--- src/rtl/controle_exibicao_leds_pkg.sv ---
// Shared definitions for the LED display sequencer: state codes,
// default timing and the timer width helper.
package controle_exibicao_leds_pkg;

    typedef enum logic [2:0] {
        OCIOSO  = 3'd0,
        PREPARA = 3'd1,
        LIGA    = 3'd2,
        DESLIGA = 3'd3,
        AVANCA  = 3'd4,
        FIM     = 3'd5
    } estado_t;

    localparam int T_ON_PADRAO  = 1000;
    localparam int T_OFF_PADRAO = 500;

    // A single-value timer still needs one bit so the vector is legal.
    function automatic int largura_timer(input int t_on, input int t_off);
        int maior;
        maior = (t_on > t_off) ? t_on : t_off;
        return (maior > 1) ? $clog2(maior) : 1;
    endfunction

endpackage

--- src/rtl/controle_exibicao_leds_contador_tempo.sv ---
// Generic modulo-M counter used as the on/off timer of the LED sequencer.
module contador_tempo #(
    parameter int M = 8,
    parameter int W = 3
) (
    input  logic         clock,
    input  logic         reset,
    input  logic         zera,
    input  logic         conta,
    output logic [W-1:0] valor,
    output logic         fim
);

    assign fim = (valor == W'(M - 1));

    always_ff @(posedge clock or posedge reset) begin
        if (reset) begin
            valor <= '0;
        end else if (zera) begin
            valor <= '0;
        end else if (conta) begin
            if (fim) valor <= '0;
            else     valor <= valor + W'(1);
        end
    end

endmodule

--- src/rtl/controle_exibicao_leds.sv ---
// Control unit that walks item addresses 0..nivel, lighting the LED for
// T_ON cycles and leaving it dark for T_OFF cycles per item.
module controle_exibicao_leds
    import controle_exibicao_leds_pkg::*;
#(
    parameter int T_ON   = T_ON_PADRAO,
    parameter int T_OFF  = T_OFF_PADRAO,
    parameter int ADDR_W = 4
) (
    input  logic              clock,
    input  logic              reset,
    input  logic              iniciar,
    input  logic              abortar,
    input  logic [ADDR_W-1:0] nivel,
    output logic [ADDR_W-1:0] endereco,
    output logic              liga_led,
    output logic              ocupado,
    output logic              pronto,
    output logic [2:0]        db_estado
);

    localparam int T_MAX = (T_ON > T_OFF) ? T_ON : T_OFF;
    localparam int TW    = largura_timer(T_ON, T_OFF);

    estado_t           estado;
    estado_t           proximo;
    logic [TW-1:0]     tempo;
    logic              tempo_fim;
    logic              fim_liga;
    logic              fim_desliga;
    logic              expira;
    logic              zera;
    logic              conta;
    logic [ADDR_W-1:0] nivel_reg;

    contador_tempo #(
        .M (T_MAX),
        .W (TW)
    ) u_contador_tempo (
        .clock (clock),
        .reset (reset),
        .zera  (zera),
        .conta (conta),
        .valor (tempo),
        .fim   (tempo_fim)
    );

    // The timer wraps at the longer interval; the shorter one is decoded here.
    assign fim_liga    = (T_ON  == T_MAX) ? tempo_fim : (tempo == TW'(T_ON  - 1));
    assign fim_desliga = (T_OFF == T_MAX) ? tempo_fim : (tempo == TW'(T_OFF - 1));

    always_comb begin
        expira = 1'b0;
        case (estado)
            LIGA:    expira = fim_liga;
            DESLIGA: expira = fim_desliga;
            default: expira = 1'b0;
        endcase
        conta = (estado == LIGA) || (estado == DESLIGA);
        zera  = !conta || expira || abortar;
    end

    always_ff @(posedge clock or posedge reset) begin
        if (reset) estado <= OCIOSO;
        else       estado <= proximo;
    end

    always_comb begin
        proximo = estado;
        if (abortar && (estado != OCIOSO)) begin
            proximo = OCIOSO;
        end else begin
            case (estado)
                OCIOSO:  if (iniciar) proximo = PREPARA;
                PREPARA: proximo = LIGA;
                LIGA:    if (expira) proximo = DESLIGA;
                DESLIGA: if (expira) proximo = (endereco == nivel_reg) ? FIM : AVANCA;
                AVANCA:  proximo = LIGA;
                FIM:     proximo = OCIOSO;
                default: proximo = OCIOSO;
            endcase
        end
    end

    always_ff @(posedge clock or posedge reset) begin
        if (reset) begin
            endereco  <= '0;
            nivel_reg <= '0;
        end else begin
            case (estado)
                PREPARA: begin
                    endereco  <= '0;
                    nivel_reg <= nivel;
                end
                AVANCA:  endereco <= endereco + ADDR_W'(1);
                default: ;
            endcase
        end
    end

    assign liga_led  = (estado == LIGA);
    assign ocupado   = (estado != OCIOSO);
    assign pronto    = (estado == FIM);
    assign db_estado = estado;

endmodule

--- config.mk ---
export PLATFORM = ihp-sg13g2
export DESIGN_NAME = controle_exibicao_leds
export DESIGN_NICKNAME = d
export VERILOG_FILES = /design/src/rtl/controle_exibicao_leds_pkg.sv /design/src/rtl/controle_exibicao_leds_contador_tempo.sv /design/src/rtl/controle_exibicao_leds.sv
export SDC_FILE = /design/constraint.sdc
export NUM_CORES = 1
export LEC_CHECK = 0
export ABC_AREA = 0
export BUFFER_PORTS_ARGS = -buffer_cell sg13g2_buf_2
export CAP_MARGIN = 20
export CORE_AREA = 25 25 88 91
export CTS_CLUSTER_DIAMETER = 80
export DETAILED_ROUTE_END_ITERATION = 8
export DIE_AREA = 0 0 113 116
export HOLD_SLACK_MARGIN = 0.1
export PLACE_DENSITY = 0.75
export SLEW_MARGIN = 20
export SYNTH_ARGS = -nofsm -noshare
export SYNTH_HDL_FRONTEND = slang
export SYNTH_SLANG_ARGS = --single-unit
--- constraint.sdc ---
create_clock -name clock -period 1.2 [get_ports clock]
set_input_delay 0.36 -clock clock [delete_from_list [all_inputs] [get_ports clock]]
set_output_delay 0.36 -clock clock [all_outputs]
set_load 0.01 [all_outputs]
==> run metrics, run 1 <==
Via Count=862; largest family of logic cells by synthesized area=simple AND/OR/NAND/NOR gates; tapcell count=0; Highest Clock Rate=0.857 GHz; TritonCTS clock tree=done; Tcrit/Tclk final=97.2%; final core utilization=56.4%; final antenna diode count=0; Hold WC Path Type=reg2reg; largest net degree at the start of global routing=9; Worst Setup Start Kind=flip-flop; IO Pins=18; compound-gate portion of the synthesized area=7.65%; post-route DRC violation count=0; max cap viols=0; critical path, cell by cell=buf_2, nor2_2, and2_1, buf_2; commonest non-fill, non-tap cell in the layout=buf_2; worst r2r path cells=5; Post-DRT Antenna Nets=0; global-route wire length before repair=5.57 mm; most frequent cells in the layout=24 x buf_2, 18 x dfrbpq_1, 16 x nor2_1; clk slew on worst S/H paths=60 ps; Synth Instances=111; simple-gate share of the synthesized area=23.3%; Root Buffer=buf_2; final clock skew=4.41 ps; Final Max Tran Viols=0; area of the core=4010 um^2; 1st-pass router iterations=4; die area=13100 um^2; Starting DRT DRC Count=46; CP max stage cell=dfrbpq_2; Synth Area per Inst=17.7 um^2; CTS sink count=21; CTS Buffer Depth=2; antenna violations before repair=0; max-fanout violation count=0; Crit Path Class=reg2out; power per cell area=898 nW/um^2; hold depth=1; Final Critical Period=1170 ps; Final setup viols=0; CP Max Fanout=6; sequential cell area fraction in the yosys report=52.3%; syn nets=119; DR WL/cell=24.6 um; chip width=113 um; chip height=116 um; Seq cells post-synth=21; post-route setup TNS=0 ps; max FFs per register=10; mux cell area share after synthesis=3.69%; initial core utilization=49.1%; Unique masters post-synth=26; Worst-Margin Slew=245 ps; total track usage=3.95%; xor and xnor fraction of the mapped netlist area=11.1%; H-Tree Depth=2; I/O Buffers=17; GRT overflow=0; post-detail-place hpwl=2.60 mm; RSZ-0062 raised after global routing=yes; Detailed Route WL=3.57 mm; Slew Limit Headroom=90.2%; layout cell share with drive strength beyond 1=24.1%; Area growth syn-to-layout=14.9%; GPL Wtd Cong=0.505; Static Leakage=116 nW; Worst-Skew Late Latency=200 ps; vias in the first global route=883; fin nets=152; mapped cell area=1970 um^2; Worst EP arrival=810 ps; via/cell ratio=5.94; status=completed; Ys Warns=1; most frequent CP cell=buf_2; Final Hold Vio Count=0; Inserted Clock Buffers=5; row cnt=17; Worst Setup End Kind=primary output; Max VDD drop=8920 uV; CP required=840 ps; CP peak stage delay=230 ps
==> metal layers <==
metal   vias up  part of all wire, %  GRT usage, %  routed length [um]
Metal5        -                    0             0                   0
Metal4        0                  1.1             0                  40
Metal3        8                   42          6.30                1510
Metal2      393                   56          9.81                2020
Metal1      461                    -             -                   -
==> stage by stage <==
stage | instances | hold WS [ps] | setup WS (ps) | cell area, um^2 | power, W
after CTS | 139 | 315 | 4.12 | 2210 | 0.00201
after global routing | 145 | 314 | -23.6 | 2260 | 0.00215
after global placement | 131 | 296 | 187 | 2140 | 0.00174
final | 145 | 322 | 33.1 | 2260 | 0.00203
after floorplan | 111 | 278 | 228 | 1970 | 0.00159
after detailed placement | 131 | 302 | 132 | 2140 | 0.00177
==> cells by family after synthesis <==
logic type,after synthesis
mux,4
xor+xnor,15
compound gates,16
flops,21
simple gates,49
buf+inv,6
==> report_power, final <==
group / internal [W] / switching, W / total, W
Combinational: 0.000263 / 0.000248 / 0.000511
Clock: 0.0000909 / 0.000156 / 0.000247
Sequential: 0.00115 / 0.000125 / 0.00128
Total: 0.00150 / 0.000528 / 0.00203
==> what timing repair did <==
item / in CTS / in global routing
setup endpoints to repair: 2 / 3
resized for setup: 2 / 3
setup buffers: 0 / 6
pin swaps: 0 / 1
hold buffers: 0 / 0
==> critical path: cells and delay by family (launching register included) <==
| family | cells | cell delay, ps |
|---|---|---|
| simple gates | 2 | 210 |
| buf+inv | 2 | 180 |
| flops | 1 | 230 |
==> cell type report <==
cell class | count | area [um^2]
Fill cell | 233 | 1750
Sequential cell | 21 | 1030
Multi-Input combinational cell | 84 | 904
Timing Repair Buffer | 28 | 238
Clock buffer | 5 | 45.4
Inverter | 4 | 25.4
Clock inverter | 3 | 16.3
==> worst paths after layout <==
kind | startpoint | to | slack, ps
worst max-delay path | db_estado[2] | liga_led | 30
worst min-delay path | u_contador_tempo.valor[0] | u_contador_tempo.valor[0] | 320
worst max register to register | u_contador_tempo.valor[7] | db_estado[0] | 90
worst min register to register | u_contador_tempo.valor[0] | u_contador_tempo.valor[0] | 320
max in group asynchronous | reset | u_contador_tempo.valor[5] | 470
min in group asynchronous | reset | u_contador_tempo.valor[6] | 480
==> Yosys cell counts, drive strengths merged <==
cell	instances	area, um^2
nand2	8	61.7
and3	1	12.7
a22oi	1	10.8
and2	2	18.1
and4	1	16.3
nor3	4	43.5
xnor2	9	131
nand2b	2	18.1
nor4	2	43.5
a21o	1	12.7
xor2	6	87.1
nand3	4	36.3
nand4	3	32.7
inv	4	23.6
mux2	4	72.6
a21oi	4	36.3
buf	2	16.3
nor2	17	123
nor2b	3	27.2
o21ai	10	90.7
dfrbpq	21	1030
nand3b	2	25.4
No activity file was read; power rests on OpenSTA's default activity.
==> run 2: changes to the inputs <==
- ABC_AREA: 0 -> 1
- CORE_AREA: 25 25 88 91 -> default
- CORE_ASPECT_RATIO: default -> 0.6
- CORE_MARGIN: default -> 25
- CORE_UTILIZATION: default -> 30
- DIE_AREA: 0 0 113 116 -> default
- PLACE_DENSITY: 0.75 -> 0.49
- SKIP_LAST_GASP: default -> 1
==> run 2 against run 1 <==
Against the previous run: sequential share of layout area shrank 0.18 points; fmax grew 2.6%; worst hold slack lost 12 ps; sequential power shrank 4%; synthesized cell count grew 19%; utilization shrank 20 points; flip-flop and latch count is the same; non-clock buffer count shrank 6; routed wire length grew 3.6%; total power grew 1.1%; critical path type unchanged.
==> run metrics, run 2 <==
post-synth top area cell=dfrbpq_1; Area growth syn-to-layout=14.8%; Final Critical Period=1140 ps (-29.6 ps); P_sw=0.000531 W (+0.56%); share of the synthesized area in the top cell type=52.0% (-0.29 points); Final setup viols=0 (unchanged); GPL Wtd Cong=0.473 (-6.4%); IO Pins=18 (unchanged); Worst-Skew Late Latency=200 ps (about the same); Root Buffer=buf_4; H-Tree Depth=2 (unchanged); power per cell area=905 nW/um^2 (+0.69%); Final Max Tran Viols=0 (unchanged); mapped cell area=1980 um^2 (+0.55%); Detailed Route WL=3.70 mm (+3.6%); largest net degree at the start of global routing=9 (unchanged); routed wl Metal3=1.85 mm (+22%); Tcrit/Tclk final=94.8% (-2.5 points); layout cell share with drive strength beyond 1=21.6% (-2.5 points); fin nets=169 (+11%); final core utilization=36.1% (-20 points); clock power share=16.5% (+4.4 points); Post-CTS Setup Repair Bufs=0 (unchanged); internal power=0.00152 W (+1.3%); sequential cell area fraction in the yosys report=52.0% (-0.29 points); vias in the first global route=967 (+9.5%); Seq cells post-synth=21 (unchanged); Metal2 wire length=1.80 mm (-11%); max cap viols=0 (unchanged); area of the multi-input gates=835 um^2 (-7.6%); GRT overflow=0 (unchanged); Worst-Margin Slew=171 ps (-74.7 ps); antenna violations before repair=0 (unchanged); Post-DRT Antenna Nets=0 (unchanged); max FFs per register=10 (unchanged); Synth Area per Inst=15.0 um^2 (-15%); Flop pwr share=59.9% (-2.9 points); via/cell ratio=5.60 (-5.8%); Static Leakage=257 nW (+120%); chip width=155 um (+37%); final antenna diode count=0 (unchanged); Max VDD drop=7420 uV (-17%); tapcell count=0 (unchanged); final clock skew=10.8 ps (+6.35 ps); chip height=113 um (-2.7%); clk slew on worst S/H paths=50 ps (about the same); Ys Warns=1 (unchanged); post-route setup TNS=0 ps (unchanged); sw frac=25.9% (-0.14 points); DR WL Metal4=56 um (+40%); area of the core=6300 um^2 (+57%); Inserted Clock Buffers=5 (unchanged); Highest Clock Rate=0.879 GHz (+2.6%); status=completed; count leader, synth=inv_1; Final Hold Vio Count=0 (unchanged); Via Count=907 (+5.2%); commonest non-fill, non-tap cell in the layout=inv_1; die area=17500 um^2 (+33%); post-detail-place hpwl=2.92 mm (+12%); 1st-pass router iterations=4 (unchanged); post-route DRC violation count=0 (unchanged); RSZ-0062 raised after global routing=no; initial core utilization=31.4% (-18 points); CP Max Fanout=5 (-1); syn nets=140 (+18%); Worst Setup End Kind=primary output; Slew Limit Headroom=93.2% (+3.0 points); Gate power share=23.6% (-1.5 points); I/O Buffers=17 (unchanged); Register Area=1030 um^2 (unchanged); total track usage=3.15% (-0.80 points); CP required=840 ps (about the same); CTS Buffer Depth=2 (unchanged); global-route wire length before repair=5.96 mm (+7.1%); Starting DRT DRC Count=58 (+26%); TritonCTS clock tree=done; Worst Setup Start Kind=flip-flop; row cnt=16 (-1); Worst EP arrival=780 ps (-30 ps); # fillers=421 (+81%); top post-synthesis cells by count=22 x inv_1, 21 x dfrbpq_1, 21 x nor2_1; Crit Path Class=reg2out; DR WL/cell=22.8 um (-7.2%); Synth Instances=132 (+19%); Unique masters post-synth=19 (-27%); max-fanout violation count=0 (unchanged); most frequent cells in the layout=25 x inv_1, 20 x nor2_1, 19 x buf_2; Synth area leaders=dfrbpq_1 52%, nor2_1 7.7%, inv_1 6.0%; top_reg_cell synth=dfrbpq_1; CTS sink count=21 (unchanged); Hold WC Path Type=in2reg
-- run 2: cell count changes after synthesis, sizes merged, moves of 4 or more --
cell / previous run / this run
o21ai: 10 / 5
nand2: 8 / 19
inv: 4 / 22
nor3: 4 / 9
nand3: 4 / 10
nor2: 17 / 21
xnor2: 9 / 1
-- run 2: what timing repair did --
| action | 4_1_cts | 5_1_grt |
|---|---|---|
| endpoints found under the hold margin | 0 | 0 |
| endpoints found under the setup margin | 1 | 3 |
| pin swaps | 0 | 0 |
| hold buffers | 0 | 0 |
| gates resized for setup | 1 | 3 |
-- run 2: power groups by stage --
stage	registers (W)	logic [W]	clock network [W]
floorplan	0.00122	0.000310	0
global placement	0.00123	0.000477	0
detailed placement	0.00123	0.000485	0
CTS	0.00123	0.000493	0.000342
global route	0.00124	0.000548	0.000371
finish	0.00123	0.000484	0.000339
-- run 2: critical path, cell delays in order (launching register included) --
cell	delay, ps
dfrbpq_2	210
nor2_1	90
inv_1	90
nor2_2	80
buf_2	100
-- run 2: kinds of logic (layout without fill, tap and decap cells) --
family          after synthesis  count (layout)  share of synthesized area [%]
flops                        21              21                           52.0
mux                           4               4                           3.67
buf+inv                      22              52                           6.05
simple gates                 69              69                           29.9
compound gates               12              12                           5.50
xor+xnor                      4               4                           2.93
-- run 2: final cells by class --
| cell class | count | area share [%] |
|---|---|---|
| Clock buffer | 5 | 3.19 |
| Multi-Input combinational cell | 89 | 36.7 |
| Sequential cell | 21 | 45.5 |
| Clock inverter | 3 | 0.719 |
| Inverter | 22 | 5.27 |
| Timing Repair Buffer | 22 | 8.55 |
-- run 2: worst paths after layout --
path / from / to / slack (ps) / cells after the start
setup / recovery: db_estado[2] / liga_led / 60 / 4
hold / removal: abortar / db_estado[2] / 310 / 2
setup reg to reg: u_contador_tempo.valor[1] / u_contador_tempo.valor[9] / 170 / 7
hold reg to reg: u_contador_tempo.valor[0] / u_contador_tempo.valor[0] / 310 / 1
max in group asynchronous: reset / u_contador_tempo.valor[0] / 470 / 3
min in group asynchronous: reset / nivel_reg[3] / 500 / 2
-- run 2: stage by stage --
| step | area [um^2] | worst slack [ps] | total power [W] | instances | hold WS [ps] |
|---|---|---|---|---|---|
| after floorplan | 1980 | 272 | 0.00153 | 132 | 282 |
| after global placement | 2170 | 103 | 0.00171 | 154 | 306 |
| after detailed placement | 2170 | 70.2 | 0.00172 | 154 | 308 |
| after CTS | 2270 | 36.5 | 0.00206 | 162 | 307 |
| after global routing | 2270 | 2.58 | 0.00216 | 162 | 317 |
| final | 2270 | 62.7 | 0.00206 | 162 | 309 |
-- run 2: per-layer routing --
metal,part of all wire [%],track usage (%),vias to the layer above
Metal1,-,-,495
Metal2,49,7.06,398
Metal3,50,5.68,14
Metal4,1.5,0,0
Metal5,0,0,-
==> run 3: changes to the inputs <==
- GPL_TIMING_DRIVEN: default -> 0
==> run 3 against run 2 <==
Against the previous run: count of clock-buffer cells in the layout stayed put; highest routed layer unchanged; first-iteration DRC count is 36% lower; non-clock buffer count fell by 1; die area is the same; critical path depth stayed put; final cell count decreased by 0.62%; sequential share of layout area decreased by 0.051 points; routed wire length down 4.6%; global-route usage shrank 0.10 points; critical endpoint unchanged; critical path type unchanged; combinational power down 2%; largest cell class unchanged; register-to-register slack got worse by 20 ps; clock skew decreased by 4.6 ps.
==> run metrics, run 3 (same netlist as run 2, synthesis figures left out) <==
Slew Limit Headroom=88.4% (-4.8 points); Final setup viols=0 (unchanged); Tcrit/Tclk final=93.9% (-0.89 points); Starting DRT DRC Count=37 (-36%); vias in the first global route=969 (+0.21%); Worst EP arrival=770 ps (about the same); layout cell share with drive strength beyond 1=20.5% (-1.1 points); GRT overflow=0 (unchanged); DR WL/cell=21.9 um (-4.0%); Worst-Skew Late Latency=190 ps (about the same); post-detail-place hpwl=2.83 mm (-3.2%); CTS sink count=21 (unchanged); power per cell area=896 nW/um^2 (-0.95%); Metal2 wire length=1.76 mm (-2.2%); total track usage=3.05% (-0.10 points); Inst Count DP=152 (-1.3%); Worst Setup Start Kind=flip-flop; Worst Setup End Kind=primary output; Final Critical Period=1130 ps (-10.7 ps); final antenna diode count=0 (unchanged); final clock skew=6.12 ps (-4.64 ps); Via Count=886 (-2.3%); tapcell count=0 (unchanged); Hold WC Path Type=in2reg; Inserted Clock Buffers=5 (unchanged); CP required=840 ps (about the same); Highest Clock Rate=0.888 GHz (+0.95%); max-fanout violation count=0 (unchanged); initial core utilization=31.4% (unchanged); Hold-fix buffers, CTS=0 (unchanged); row cnt=16 (unchanged); H-Tree Depth=2 (unchanged); I/O Buffers=17 (unchanged); RSZ-0062 raised after global routing=no; Crit Path Class=reg2out; area of the core=6300 um^2 (unchanged); CTS Buffer Depth=2 (unchanged); Final WS setup=73.4 ps (+10.7 ps); GPL Wtd Cong=0.473 (about the same); commonest non-fill, non-tap cell in the layout=inv_1; max FFs per register=10 (unchanged); Final Hold Vio Count=0 (unchanged); status=completed; CP Max Fanout=5 (unchanged); via/cell ratio=5.50 (-1.7%); chip height=113 um (unchanged); post-route DRC violation count=0 (unchanged); Root Buffer=buf_4; Max VDD drop=5160 uV (-30%); 1st-pass router iterations=4 (unchanged); DR WL Metal4=29 um (-48%); Area growth syn-to-layout=14.5%; Static Leakage=259 nW (+0.56%); Final Power=0.00203 W (-1.2%); clk slew on worst S/H paths=50 ps (about the same); die area=17500 um^2 (unchanged); post-route setup TNS=0 ps (unchanged); routed wl Metal3=1.74 mm (-5.6%); fin nets=168 (-0.59%); Post-DRT Antenna Nets=0 (unchanged); global-route wire length before repair=5.80 mm (-2.8%); Non-Filler Instances=161 (-0.62%); IO Pins=18 (unchanged); TritonCTS clock tree=done; largest net degree at the start of global routing=9 (unchanged); Final Max Tran Viols=0 (unchanged); worst slack, placed=45.4 ps (-24.8 ps); chip width=155 um (unchanged); most frequent cells in the layout=24 x inv_1, 20 x nor2_1, 20 x dfrbpq_1; max cap viols=0 (unchanged); antenna violations before repair=0 (unchanged); Detailed Route WL=3.53 mm (-4.6%); final core utilization=36.0% (-0.086 points); Worst-Margin Slew=291 ps (+121 ps)
## run 3: cell count changes in the layout (fill, tap and decap cells not counted), sizes merged
| cell | delta |
|---|---|
| buf | -1 |
## run 3: stage by stage
step	instance area, um^2	hold slack (ps)
2_1_floorplan	1980	282
3_3_place_gp	2130	305
3_5_place_dp	2160	309
4_1_cts	2250	301
5_1_grt	2270	293
6_report	2270	310
## run 3: timing repair
action,4_1_cts,5_1_grt
resized for setup,1,2
setup buffers,0,1
setup endpoints to repair,1,7
pin swaps,0,0
## run 3: power by group
group / internal (W) / switching, W
clock: 0.000161 / 0.000168
sequential: 0.00114 / 0.0000894
combinational: 0.000216 / 0.000260
total: 0.00151 / 0.000517
## run 3: critical path, cell delays in order, from the launching register on
cell      delay (ps)
dfrbpq_1         220
nor2_1           110
inv_2             60
nor2_2            70
buf_2            100
## run 3: final cells by class
| type | count | area [um^2] |
|---|---|---|
| Multi-Input combinational cell | 89 | 835 |
| Timing Repair Buffer | 21 | 191 |
| Clock buffer | 5 | 72.6 |
| Fill cell | 415 | 4030 |
| Clock inverter | 3 | 16.3 |
| Sequential cell | 21 | 1030 |
| Inverter | 22 | 122 |
## run 3: per-layer routing
layer	vias up	global-route usage [%]	part of all wire, %
Metal3	6	5.42	49
Metal5	-	0	0
Metal1	491	-	-
Metal4	0	0	0.82
Metal2	389	6.93	50
## run 3: final timing paths
kind	startpoint	endpoint	slack, ps	cells past startpoint
min in group asynchronous	reset	u_contador_tempo.valor[9]	580	3
hold reg to reg	u_contador_tempo.valor[0]	u_contador_tempo.valor[0]	320	1
setup reg to reg	u_contador_tempo.valor[0]	u_contador_tempo.valor[9]	150	7
max in group asynchronous	reset	u_contador_tempo.valor[4]	330	4
setup / recovery	db_estado[0]	liga_led	70	4
hold / removal	abortar	db_estado[2]	310	2
